## config.mk

```make
export PLATFORM = asap7
export DESIGN_NAME = register_file
export DESIGN_NICKNAME = d
export VERILOG_FILES = /design/src/rtl/register_file.sv
export SDC_FILE = /design/constraint.sdc
export NUM_CORES = 2
export LEC_CHECK = 0
export BUFFER_PORTS_ARGS = -buffer_cell BUFx2_ASAP7_75t_R
export CAP_MARGIN = 20
export CORE_ASPECT_RATIO = 1.4
export CORE_MARGIN = 0.75
export CORE_UTILIZATION = 65
export CORNER = BC
export CTS_BUF_LIST = BUFx4_ASAP7_75t_R BUFx8_ASAP7_75t_R
export DETAILED_ROUTE_END_ITERATION = 16
export PLACE_DENSITY = 0.84
export SLEW_MARGIN = 20
export SYNTH_ARGS = -nofsm -noshare
export SYNTH_HDL_FRONTEND = slang
export SYNTH_SLANG_ARGS = --single-unit
```

## constraint.sdc

```tcl
# times in ps, capacitances in fF
create_clock -name Clk -period 235 [get_ports Clk]
set_clock_uncertainty 10 [all_clocks]
set_input_delay 0 -clock Clk [delete_from_list [all_inputs] [get_ports Clk]]
set_output_delay 0 -clock Clk [all_outputs]
set_load 1 [all_outputs]
```

## src/rtl/register_file.sv

```systemverilog
// Windowed SPARC V8 integer register file: 8 globals + 4 overlapping 16-register windows.
// One combinational read port and one clocked write port, addressed by CWP and r_num.
module register_file (
    input  logic        Clk,
    input  logic        Clr,
    output logic [31:0] out,
    input  logic [31:0] in,
    input  logic        enable,
    input  logic        rw,
    input  logic [1:0]  current_window,
    input  logic [4:0]  r_num
);

    localparam int unsigned NumRegs = 72;

    // Physical layout: [0..7] globals, then window w occupies [8+16w .. 8+16w+15].
    logic [31:0] regs_q [NumRegs];
    logic [6:0]  phys_idx;
    logic [1:0]  win_sel;
    logic [3:0]  win_off;
    logic        wr_en;

    always_comb begin
        // Ins (r24..r31) alias the outs of the next window, wrapping 3 -> 0.
        win_sel = (r_num[4:3] == 2'b11) ? current_window + 2'd1 : current_window;
        win_off = {(r_num[4:3] == 2'b10), r_num[2:0]};
        if (r_num[4:3] == 2'b00) begin
            phys_idx = {4'b0000, r_num[2:0]};
        end else begin
            phys_idx = 7'd8 + {1'b0, win_sel, win_off};
        end
    end

    assign wr_en = enable && !rw && (r_num != 5'd0);

    always_ff @(posedge Clk or negedge Clr) begin
        if (!Clr) begin
            for (int i = 0; i < NumRegs; i++) begin
                regs_q[i] <= '0;
            end
        end else if (wr_en) begin
            regs_q[phys_idx] <= in;
        end
    end

    assign out = (r_num == 5'd0) ? 32'd0 : regs_q[phys_idx];

endmodule

```

## asap7_excerpts/config.mk

```make
# From asap7/config.mk (excerpt)
# The design's config.mk overrides what is set with ?=.
export DONT_USE_CELLS          = *x1p*_ASAP7* *xp*_ASAP7*
export DONT_USE_CELLS          += SDF* ICG*
export IO_PLACER_H             ?= M4
export IO_PLACER_V             ?= M5
export PLACE_DENSITY ?= 0.60
export MIN_ROUTING_LAYER       ?= M2
export MIN_CLK_ROUTING_LAYER   ?= M4
export MAX_ROUTING_LAYER       ?= M7
```

## asap7_excerpts/tech.lef

```lef
# From asap7/lef/asap7_tech_1x_201209.lef (excerpt)
LAYER M1
  TYPE ROUTING ;
  DIRECTION VERTICAL ;
  PITCH 0.036 ;
  WIDTH 0.018 ;
END M1
LAYER M2
  TYPE ROUTING ;
  DIRECTION HORIZONTAL ;
  WIDTH 0.018 ;
  PITCH 0.045 0.036 ;
END M2
LAYER M3
  TYPE ROUTING ;
  DIRECTION VERTICAL ;
  PITCH 0.036 ;
  WIDTH 0.018 ;
END M3
LAYER M4
  TYPE ROUTING ;
  DIRECTION HORIZONTAL ;
  PITCH 0.048 ;
  WIDTH 0.024 ;
END M4
LAYER M5
  TYPE ROUTING ;
  DIRECTION VERTICAL ;
  PITCH 0.048 ;
  WIDTH 0.024 ;
END M5
LAYER M6
  TYPE ROUTING ;
  DIRECTION HORIZONTAL ;
  PITCH 0.064 ;
  WIDTH 0.032 ;
END M6
LAYER M7
  TYPE ROUTING ;
  DIRECTION VERTICAL ;
  PITCH 0.064 ;
  WIDTH 0.032 ;
  TYPE ROUTING ;
  DIRECTION VERTICAL ;
END M7
# From asap7/lef/asap7sc7p5t_28_R_1x_220121a.lef (excerpt)
SITE asap7sc7p5t
  CLASS CORE ;
  SIZE 0.054 BY 0.270 ;
END asap7sc7p5t
```

## asap7_excerpts/setRC.tcl

```tcl
# From asap7/setRC.tcl (excerpt)
# Resistance in kohm and capacitance in fF, per um of wire. Final timing uses extracted values instead.
set_layer_rc -layer M2 -resistance 4.62311E-02 -capacitance 1.84542E-01
set_layer_rc -layer M3 -resistance 3.63251E-02 -capacitance 1.53955E-01
set_layer_rc -layer M4 -resistance 2.03083E-02 -capacitance 1.89434E-01
set_layer_rc -layer M5 -resistance 1.93005E-02 -capacitance 1.71593E-01
set_layer_rc -layer M6 -resistance 1.18619E-02 -capacitance 1.76146E-01
set_layer_rc -layer M7 -resistance 1.25311E-02 -capacitance 1.47030E-01
set_wire_rc -signal -resistance 3.23151E-02 -capacitance 1.73323E-01
set_wire_rc -clock -resistance 5.13971E-02 -capacitance 1.44549E-01
```

## asap7_excerpts/cells.lib

```liberty
/* An excerpt, not the whole library; the values are those that the flow read. It holds, for a
   selection of cell families, the type with the most total area after synthesis. Some cells of the
   worst setup path after layout are included. Some of that path's arcs have their delay table, with
   only the index points near the path's slews and loads. Where several tables fit an arc's edges,
   the slowest sets its delay; tables that set no delay on this path are left out. Units and nominal
   conditions, the same in each file, are given once. Everything else is left out. */
/* asap7/lib/NLDM/asap7sc7p5t_AO_RVT_FF_nldm_211120.lib.gz */
library (asap7sc7p5t_AO_RVT_FF_nldm_211120) {
  delay_model : table_lookup;
  capacitive_load_unit (1,ff);
  leakage_power_unit : "1pW";
  time_unit : "1ps";
  voltage_unit : "1V";
  nom_temperature : 0;
  nom_voltage : 0.77;
  operating_conditions (PVT_0P77V_0C) {
    process : 1;
    temperature : 0;
    voltage : 0.77;
  }
  lu_table_template (delay_template_7x7_x1) {
    variable_1 : input_net_transition;
    variable_2 : total_output_net_capacitance;
  }
  cell (AO21x1_ASAP7_75t_R) {
    area : 0.08748;
    leakage_power () {
      value : 82.0151;
    }
    pin (Y) {
      direction : output;
      function : "(A1 * A2) + (B)";
      max_capacitance : 46.08;
    }
    pin (A1) {
      direction : input;
      capacitance : 0.620008;
    }
    pin (A2) {
      direction : input;
      capacitance : 0.634173;
    }
    pin (B) {
      direction : input;
      capacitance : 0.634463;
    }
  }
  cell (AO32x1_ASAP7_75t_R) {
    area : 0.11664;
    pin (Y) {
      direction : output;
      function : "(A1 * A2 * A3) + (B1 * B2)";
      max_capacitance : 46.08;
      timing () {
        related_pin : "A1";
        timing_sense : positive_unate;
        timing_type : combinational;
        when : "(A2 * A3 * B1 * !B2)";
        cell_fall (delay_template_7x7_x1) {
          index_1 ("20, 40");
          index_2 ("1.44, 2.88");
          values ( \
            "24.6839, 28.7364", \
            "28.3334, 32.4713" \
          );
        }
      }
    }
    pin (A1) {
      direction : input;
      capacitance : 0.555933;
    }
    pin (A2) {
      direction : input;
      capacitance : 0.469737;
    }
    pin (A3) {
      direction : input;
      capacitance : 0.517448;
    }
    pin (B1) {
      direction : input;
      capacitance : 0.485909;
    }
    pin (B2) {
      direction : input;
      capacitance : 0.443089;
    }
  }
}
/* asap7/lib/NLDM/asap7sc7p5t_INVBUF_RVT_FF_nldm_220122.lib.gz */
library (asap7sc7p5t_INVBUF_RVT_FF_nldm_211120) {
  lu_table_template (delay_template_7x7_x1) {
    variable_1 : input_net_transition;
    variable_2 : total_output_net_capacitance;
  }
  cell (BUFx2_ASAP7_75t_R) {
    area : 0.0729;
    leakage_power () {
      value : 86.9786;
    }
    pin (Y) {
      direction : output;
      function : "A";
      max_capacitance : 92.16;
    }
    pin (A) {
      direction : input;
      capacitance : 0.577042;
    }
  }
  cell (BUFx3_ASAP7_75t_R) {
    area : 0.08748;
    pin (Y) {
      direction : output;
      function : "A";
      max_capacitance : 92.16;
      timing () {
        related_pin : "A";
        timing_sense : positive_unate;
        timing_type : combinational;
        cell_fall (delay_template_7x7_x1) {
          index_1 ("5, 10, 20");
          index_2 ("1.44, 2.88");
          values ( \
            "12.1753, 13.7857", \
            "13.7892, 15.4008", \
            "16.8735, 18.4813" \
          );
        }
      }
    }
    pin (A) {
      direction : input;
      capacitance : 0.693513;
    }
  }
}
/* asap7/lib/NLDM/asap7sc7p5t_OA_RVT_FF_nldm_211120.lib.gz */
library (asap7sc7p5t_OA_RVT_FF_nldm_211120) {
  lu_table_template (delay_template_7x7_x1) {
    variable_1 : input_net_transition;
    variable_2 : total_output_net_capacitance;
  }
  cell (OA211x2_ASAP7_75t_R) {
    area : 0.11664;
    pin (Y) {
      direction : output;
      function : "(A1 * B * C) + (A2 * B * C)";
      max_capacitance : 92.16;
      timing () {
        related_pin : "B";
        timing_sense : positive_unate;
        timing_type : combinational;
        when : "(A1 * A2 * C)";
        cell_fall (delay_template_7x7_x1) {
          index_1 ("5, 10, 20");
          index_2 ("1.44, 2.88, 5.76");
          values ( \
            "25.5709, 28.4498, 33.0229", \
            "27.1545, 30.0301, 34.6137", \
            "30.2822, 33.1619, 37.7473" \
          );
        }
      }
    }
    pin (A1) {
      direction : input;
      capacitance : 0.541166;
    }
    pin (A2) {
      direction : input;
      capacitance : 0.570419;
    }
    pin (B) {
      direction : input;
      capacitance : 0.437017;
    }
    pin (C) {
      direction : input;
      capacitance : 0.447261;
    }
  }
  cell (OA21x2_ASAP7_75t_R) {
    area : 0.10206;
    pin (Y) {
      direction : output;
      function : "(A1 * B) + (A2 * B)";
      max_capacitance : 92.16;
      timing () {
        related_pin : "A1";
        timing_sense : positive_unate;
        timing_type : combinational;
        cell_fall (delay_template_7x7_x1) {
          index_1 ("5, 10, 20");
          index_2 ("1.44, 2.88");
          values ( \
            "16.9888, 19.4744", \
            "18.0556, 20.5361", \
            "20.2547, 22.7275" \
          );
        }
      }
    }
    pin (A1) {
      direction : input;
      capacitance : 0.618357;
    }
    pin (A2) {
      direction : input;
      capacitance : 0.64849;
    }
    pin (B) {
      direction : input;
      capacitance : 0.636321;
    }
  }
}
/* asap7/lib/NLDM/asap7sc7p5t_SIMPLE_RVT_FF_nldm_211120.lib.gz */
library (asap7sc7p5t_SIMPLE_RVT_FF_nldm_250407) {
  lu_table_template (delay_template_7x7) {
    variable_1 : input_net_transition;
    variable_2 : total_output_net_capacitance;
  }
  cell (NAND2x1_ASAP7_75t_R) {
    area : 0.08748;
    pin (Y) {
      direction : output;
      function : "(!A) + (!B)";
      max_capacitance : 46.08;
      timing () {
        related_pin : "A";
        timing_sense : negative_unate;
        timing_type : combinational;
        cell_fall (delay_template_7x7) {
          index_1 ("10, 20, 40");
          index_2 ("0.72, 1.44");
          values ( \
            "6.52672, 8.19198", \
            "7.63134, 9.55224", \
            "8.94421, 11.3913" \
          );
        }
      }
    }
    pin (A) {
      direction : input;
      capacitance : 1.07898;
    }
    pin (B) {
      direction : input;
      capacitance : 1.08055;
    }
  }
  cell (NOR2x1_ASAP7_75t_R) {
    area : 0.08748;
    cell_leakage_power : 45.8729;
    leakage_power () {
      value : 45.8729;
    }
    pin (Y) {
      direction : output;
      function : "(!A * !B)";
      max_capacitance : 46.08;
    }
    pin (A) {
      direction : input;
      capacitance : 1.08944;
    }
    pin (B) {
      direction : input;
      capacitance : 1.10419;
    }
  }
  cell (OR4x1_ASAP7_75t_R) {
    area : 0.10206;
    pin (Y) {
      direction : output;
      function : "(A) + (B) + (C) + (D)";
      max_capacitance : 46.08;
      timing () {
        related_pin : "A";
        timing_sense : positive_unate;
        timing_type : combinational;
        cell_fall (delay_template_7x7) {
          index_1 ("5, 10");
          index_2 ("1.44, 2.88");
          values ( \
            "24.5747, 29.284", \
            "25.6279, 30.3266" \
          );
        }
      }
    }
    pin (A) {
      direction : input;
      capacitance : 0.65693;
    }
    pin (B) {
      direction : input;
      capacitance : 0.613645;
    }
    pin (C) {
      direction : input;
      capacitance : 0.612334;
    }
    pin (D) {
      direction : input;
      capacitance : 0.630443;
    }
  }
}
/* asap7/lib/NLDM/asap7sc7p5t_SEQ_RVT_FF_nldm_220123.lib */
library (asap7sc7p5t_SEQ_RVT_FF_nldm_220123) {
  lu_table_template (delay_template_7x7) {
    variable_1 : input_net_transition;
    variable_2 : total_output_net_capacitance;
  }
  cell (DFFASRHQNx1_ASAP7_75t_R) {
    area : 0.37908;
    leakage_power () {
      value : 190.671;
    }
    pin (QN) {
      direction : output;
      function : "IQN";
      max_capacitance : 46.08;
      timing () {
        related_pin : "CLK";
        timing_sense : non_unate;
        timing_type : rising_edge;
        cell_rise (delay_template_7x7) {
          index_1 ("5, 10, 20");
          index_2 ("0.72, 1.44, 2.88, 5.76");
          values ( \
            "36.9439, 40.4758, 46.3054, 55.9834", \
            "38.459, 42.001, 47.8334, 57.5094", \
            "41.1668, 44.7092, 50.5411, 60.2201" \
          );
        }
      }
    }
    pin (CLK) {
      direction : input;
      capacitance : 0.503152;
    }
    pin (D) {
      direction : input;
      capacitance : 0.623429;
    }
    pin (RESETN) {
      direction : input;
      capacitance : 0.802909;
    }
    pin (SETN) {
      direction : input;
      capacitance : 1.16446;
    }
    ff (IQN,IQNN) {
      clear : "!SETN";
      clocked_on : "CLK";
      next_state : "!D";
      preset : "!RESETN";
    }
  }
}
```

After elaboration in Yosys (flattened, before gate mapping) --
Cells that the tools add are included.
Storage, ports and cells: memories 0, memory bits (writable) 0, bits in registers 2304, memory bits (read-only) 0, logic and storage cells 95, input bits 43, output and inout port bits 32, latch bits 0
Operators by class: shift-type cells 0, equality and inequality tests 2, bitwise gates (word level) 1, reductions and logical operators 7, add/sub/neg operators 2, divide/modulo/power cells 0, mux-type cells 9, multiply operators 0, magnitude comparators 2
Operators with widths (number):
- 2304-bit bitwise mux | 1
- 32-bit binary-select mux with 7-bit select | 1
- 32-bit demux with 7-bit select | 1
- 32-bit 2-to-1 mux | 4
- 8-bit greater-or-equal comparator, second input constant | 1
- 8-bit by 1-bit less-than comparator with 1-bit output, second input constant | 1
- 7-bit NOT with 8-bit output | 1
- 4-bit by 6-bit adder with 7-bit output, first input constant | 1
- 7-bit 2-to-1 mux | 1
- 5-bit zero test | 1
- 5-bit nonzero test | 1
- 2-bit equality test, second input constant | 2
- 1-bit logical AND | 3
- 2-bit by 1-bit adder with 2-bit output, second input constant | 1
- 2-bit zero test | 1
- 2-bit 2-to-1 mux | 1
- 1-bit zero test | 1

Depth between registers and ports, before layout --
depth after elaboration 10, mapped depth 12, mapped depth without buffers 7

Worst setup path after synthesis --
OpenSTA, ideal clock, no wires.
path kind input to register, from input r_num[4], to register regs_q[1985] (netlist name), arrival time 179.4 ps, setup slack 30.8 ps, stages 10, cell sequence BUFx3 -> INVx1 -> AND2x2 -> OA21x2 -> NOR2x2 -> BUFx6f -> AND4x1 -> BUFx3 -> BUFx2 -> AO21x1
Between the ends: word-level cells in the longest chain between the ends 10
RTL lines:
- start, declared | RTL line 11 | input logic [4:0] r_num
- 2-bit equality test | RTL line 25 | win_sel = (r_num[4:3] == 2'b11) ? current_window + 2'd1 : current_window;
- 2-bit 2-to-1 mux | RTL line 25
- 4-bit by 6-bit adder with 7-bit output | RTL line 30 | phys_idx = 7'd8 + {1'b0, win_sel, win_off};
- 7-bit 2-to-1 mux | RTL line 27 | if (r_num[4:3] == 2'b00) begin
- 7-bit NOT with 8-bit output (implied by the code) | RTL line 42 | regs_q[phys_idx] <= in;
- 8-bit greater-or-equal comparator (implied by the code) / 8-bit by 1-bit less-than comparator with 1-bit output (equally long branches) | RTL line 42
- 1-bit logical AND (implied by the code) | RTL line 42
- 32-bit 2-to-1 mux (implied by the code) | RTL line 42
- 32-bit demux with 7-bit select | RTL line 42
- 2304-bit bitwise mux | RTL line 42
- end signal, assigned by index | RTL line 42
- end, declared | RTL line 17 | logic [31:0] regs_q [NumRegs];
Several ways; a longest one is shown, not always the timed one. A chain may end at the register's enable or synchronous reset.

Worst setup path after layout --
from register regs_q[1964] (netlist name), to output out[12]
Between the ends: word-level cells in the longest chain between the ends 4
RTL lines:
- 32-bit binary-select mux with 7-bit select | RTL line 46 | assign out = (r_num == 5'd0) ? 32'd0 : regs_q[phys_idx];
- 32-bit 2-to-1 mux (implied by the code) (2 in series) | RTL line 46
- 32-bit 2-to-1 mux | RTL line 46
- end, declared | RTL line 6 | output logic [31:0] out,
No other way between the ends. The select of a mux whose other input is x is not followed.

The excerpt's cells in the synthesized netlist --
Cells by type:
- DFFASRHQNx1 | number 2272, area 861.270 um^2
- AO21x1 | number 2754, area 240.920 um^2
- NOR2x1 | number 2356, area 206.103 um^2
- BUFx2 | number 850, area 61.965 um^2
- OA211x2 | number 320, area 37.325 um^2
- BUFx3 | number 293, area 25.632 um^2
- NAND2x1 | number 263, area 23.007 um^2
- OA21x2 | number 165, area 16.840 um^2
- AO32x1 | number 52, area 6.065 um^2
- OR4x1 | number 45, area 4.593 um^2
- other types (39) | number 1802, area 195.649 um^2
- all cells | number 11172, area 1679.368 um^2

Slew, load and delay along the final worst setup path --
Extracted parasitics: loads include the wires, and delays are computed at the effective capacitance, not at the whole load.
Launch: path kind register to output, launch clock arrival 104.3 ps
Arcs:
- DFFASRHQNx1 | pins CLK -> QN, transitions rise -> rise, input wire delay 0.0 ps, input slew 12.0 ps, fanout 2, load 2.24 fF, cell delay 45.7 ps, arrival at the output 150.0 ps
- NAND2x1 | pins A -> Y, transitions rise -> fall, input wire delay 0.2 ps, input slew 23.7 ps, fanout 1, load 0.72 fF, cell delay 7.9 ps, arrival at the output 158.1 ps
- OA211x2 | pins B -> Y, transitions fall -> fall, input wire delay 0.1 ps, input slew 12.6 ps, fanout 1, load 1.97 fF, cell delay 28.9 ps, arrival at the output 187.1 ps
- OA21x2 | pins A1 -> Y, transitions fall -> fall, input wire delay 0.4 ps, input slew 12.9 ps, fanout 1, load 1.35 fF, cell delay 18.5 ps, arrival at the output 206.0 ps
- OR4x1 | pins A -> Y, transitions fall -> fall, input wire delay 0.2 ps, input slew 7.9 ps, fanout 1, load 2.13 fF, cell delay 27.2 ps, arrival at the output 233.4 ps
- OA211x2 | pins C -> Y, transitions fall -> fall, input wire delay 0.5 ps, input slew 17.9 ps, fanout 1, load 2.19 fF, cell delay 32.6 ps, arrival at the output 266.6 ps
- OR3x1 | pins C -> Y, transitions fall -> fall, input wire delay 0.6 ps, input slew 14.5 ps, fanout 1, load 3.20 fF, cell delay 28.8 ps, arrival at the output 295.9 ps
- AO32x1 | pins A1 -> Y, transitions fall -> fall, input wire delay 0.7 ps, input slew 21.9 ps, fanout 1, load 2.45 fF, cell delay 27.6 ps, arrival at the output 324.3 ps
- BUFx3 | pins A -> Y, transitions fall -> fall, input wire delay 0.6 ps, input slew 17.7 ps, fanout 1, load 1.20 fF, cell delay 15.9 ps, arrival at the output 340.8 ps
End of the path: arrival time 340.9 ps, required time 225.0 ps, setup slack -115.9 ps

==> results.md <==
* Status: finished with violations
* Violations in the final reports: setup timing
* Via count at 126.9k
* Number of iterations in the first detailed-routing pass at 6
* Average instance area after synthesis at 0.1503 um2
* Root buf cell: BUFx8_ASAP7_75t_R
* Register-to-register setup slack at about 110 ps
* Prevailing post-synth register cell: DFFASRHQNx1_ASAP7_75t_R
* Switching power at between 10 and 15 mW
* DRC violation count after routing at 0
* Most frequent cells in the layout: AO21x1_ASAP7_75t_R, NOR2x1_ASAP7_75t_R, DFFASRHQNx1_ASAP7_75t_R, TIEHIx1_ASAP7_75t_R, BUFx3_ASAP7_75t_R
* Post-DR vias/cell at 8.520
* Setup crit end kind: output pin
* Starting DRT DRC Count at roughly 4.4k
* Number of warnings reported in the yosys synthesis log at 1
* Core Box Area at about 2600 um2
* IR drop worst, VDD at around 0.011 V
* Top cells by area, synth: DFFASRHQNx1_ASAP7_75t_R, AO21x1_ASAP7_75t_R, NOR2x1_ASAP7_75t_R
* Sequential-to-total area share from yosys stat at between 50% and 60%
* Dpl hpwl at around 35000 um
* Combinational share of power at between 20% and 30%
* TritonCTS clock tree: done
* Pins over their slew limit at 0
* Required time of the critical path at ~230 ps
* Unrepaired setup endpoints after global routing: true
* Depth of the worst register-to-register path at 5
* Worst Setup Slack, final at -115.9 ps
* Worst slew pin tran at ~210 ps
* Routability congestion estimate from global placement at roughly 0.65
* N_diodes at 0
* Final critical-path share of the clock period at 149.3%
* FF+latch count, synth at about 2.3k
* Biggest area consumer among synthesized cells: DFFASRHQNx1_ASAP7_75t_R
* Starting density of the core at between 60% and 70%
* M4 routed WL at 10240 um
* Total CTS buffers at between 200 and 250
* Class of the most critical setup path: reg -> out
* Hold WC Path Type: in -> async
* P&R area growth vs syn at 15.52%
* Antenna-violating nets left at 0
* Reg2Reg Launch Point: regs_q[1433]$_DFFE_PN0P_
* Final worst hold slack at 11.58 ps
* Number of flip-flops in the largest register at ~2.3k
* Power per cell area at roughly 19000 nW/um2
* Unique cell type count in the Yosys netlist at between 40 and 50
* Critical Path Start Type: flop
* Routed wirelength normalized by instance count at around 3.3 um
* Share of power burned in the clock network at 32.0%
* Maximum root-to-sink buffer count at 4
* Wire length of the first global-routing pass at about 71000 um
* Share of synthesized flip-flops with an asynchronous set or reset at between 90% and 100%
* Final #Nets at ~14k
* Final hold violation count at 0
* M2 WL at about 11000 um
* Clock transition at path regs at approximately 12 ps
* Depth of the CTS H-tree at 4
* Sequential Power Share at between 40% and 50%
* Switching share of total power at approximately 28%
* Post-Place Cells at about 14k
* CTS Sinks at ~2.3k
* Clock period minus worst slack at about 350 ps
* Registers with the most flip-flops: regs_q (2272)
* Total congestion overflow after global routing at 0
* Leakage Power at between 1000 and 1500 nW
* Wire length reported by the detailed router at between 40000 and 50000 um
* Area of the die at ~2700 um2
* Max Clk Rate at roughly 2.9 GHz
* Top register by number of flip-flops: regs_q
* Total GRT Usage at between 20% and 30%
* Highest routed metal layer: M7
* I/O pin total at 75
* Commonest non-fill, non-tap cell in the layout: AO21x1_ASAP7_75t_R
* Area after DPL at 1845 um2
* MaxCap Viol Count at 0
* Placement Rows at approximately 220
* Max-slew headroom at 34.41%
* Post-route standard cell area excluding fillers at roughly 1900 um2
* Critical path data arrival time at about 340 ps
* Via count of the first global-routing pass at around 110k
* Post-route non-filler standard cell count at roughly 15k
* IO buf count at 74
* CP Max Fanout at 2
* Setup-violating endpoint count in the final report at 32
* Total power at approximately 38 mW
* Maximum number of pins on one net before global-route repair at 92
* M3 wirelength from detailed routing at ~25000 um
* Reg-to-Reg End: regs_q[1433]$_DFFE_PN0P_
* Internal power at around 27 mW
* Number of cells produced by synthesis at around 11k
* Die X at ~44 um
* Die height at ~60 um
* Yosys top cell area share at between 50 and 60%
* Clock network latency to the later pin of the worst-skew pair at between 100 and 150 ps
* Fraction of layout instances using a drive strength above 1 at 24.42%
* Post-synthesis instance area at between 1500 and 2000 um2
==> cell type report <==
type / instances / area (um2)
multi-input cells: 7433 / 713.8
fillers: 11500 / 633.2
repair buffers: 1667 / 172.0
flip-flops and latches: 2272 / 861.3
inverters: 279 / 12.54
clock buffers: 399 / 63.47
clock inverters: 22 / 1.385
well taps: 556 / 16.21
tie cells: 2272 / 99.38
==> worst max-delay path, cell delays in order (launching register included) <==
cell                     delay (ps)
DFFASRHQNx1_ASAP7_75t_R          46
NAND2x1_ASAP7_75t_R               8
OA211x2_ASAP7_75t_R              29
OA21x2_ASAP7_75t_R               18
OR4x1_ASAP7_75t_R                27
OA211x2_ASAP7_75t_R              33
OR3x1_ASAP7_75t_R                29
AO32x1_ASAP7_75t_R               28
BUFx3_ASAP7_75t_R                16
==> cells in the mapped netlist, drive strengths merged (7+ instances only) <==
cell and instances:
AND2 476, AND3 40, AND4 19, AO21 2754
AO211 14, AO221 107, AO32 52, AOI21 23
AOI211 11, AOI221 16, BUF 1187, DFFASRHQN 2272
INV 279, NAND2 266, NOR2 2361, OA21 165
OA211 320, OA22 169, OA222 105, OAI21 93
OAI22 184, OR2 64, OR3 111, OR4 45
OR5 7
==> routing by layer <==
layer	track usage, %	vias up
M7	0.4543	-
M6	0.3796	28
M5	7.807	142
M4	8.178	1786
M3	44.72	14880
M2	44.00	68420
M1	-	41690
==> logic make-up (layout without fill, tap and decap cells) <==
group           count (synthesis)  in the layout  share of synthesized area (%)
compound gates               4038           4038                          24.60
xor+xnor                        2              2                        0.01910
buf+inv                      1466           2367                          6.306
flops                        2272           2272                          51.29
other cells                     1           2272                       0.002605
simple gates                 3393           3393                          17.78
==> power by group through the flow <==
stage          clock (mW)  sequential, mW  combinational (mW)
2_1_floorplan           0            17.6                6.09
3_3_place_gp            0            17.8                7.48
3_5_place_dp            0            17.8                7.59
4_1_cts              12.0            17.5                7.89
5_1_grt              12.4            17.6                8.30
6_report             12.1            17.6                8.06
==> worst max path at each step <==
stage                                   startpoint                       end  slack, ps  cells past startpoint
final                     regs_q[1964]$_DFFE_PN0P_                   out[12]       -116                      8
after global routing      regs_q[1964]$_DFFE_PN0P_                   out[12]       -128                      8
after CTS                 regs_q[1669]$_DFFE_PN0P_                    out[5]       -135                      8
after detailed placement                  r_num[1]                    out[2]        -50                     11
after global placement                    r_num[1]                    out[2]        -51                     11
after floorplan                           r_num[4]  regs_q[1985]$_DFFE_PN0P_         31                     10
==> through the flow <==
step,setup slack [ps],setup TNS (ps),utilization (%)
global placement,-51.21,-32964,71.69
global route,-127.5,-3436,75.39
finish,-115.9,-3059,75.39
floorplan,30.83,0,-
CTS,-134.7,-3498,75.33
detailed placement,-50.33,-32580,71.69
==> repair_timing <==
action / 4_1_cts / 5_1_grt
hold endpoints to repair: 4544 / 0
setup endpoints to repair: 32 / 32
pin swaps: 99 / 50
hold buffers: 340 / 0
setup buffers: 32 / 17
gates resized for setup: 56 / 6
(Power assumes the default switching activity.)
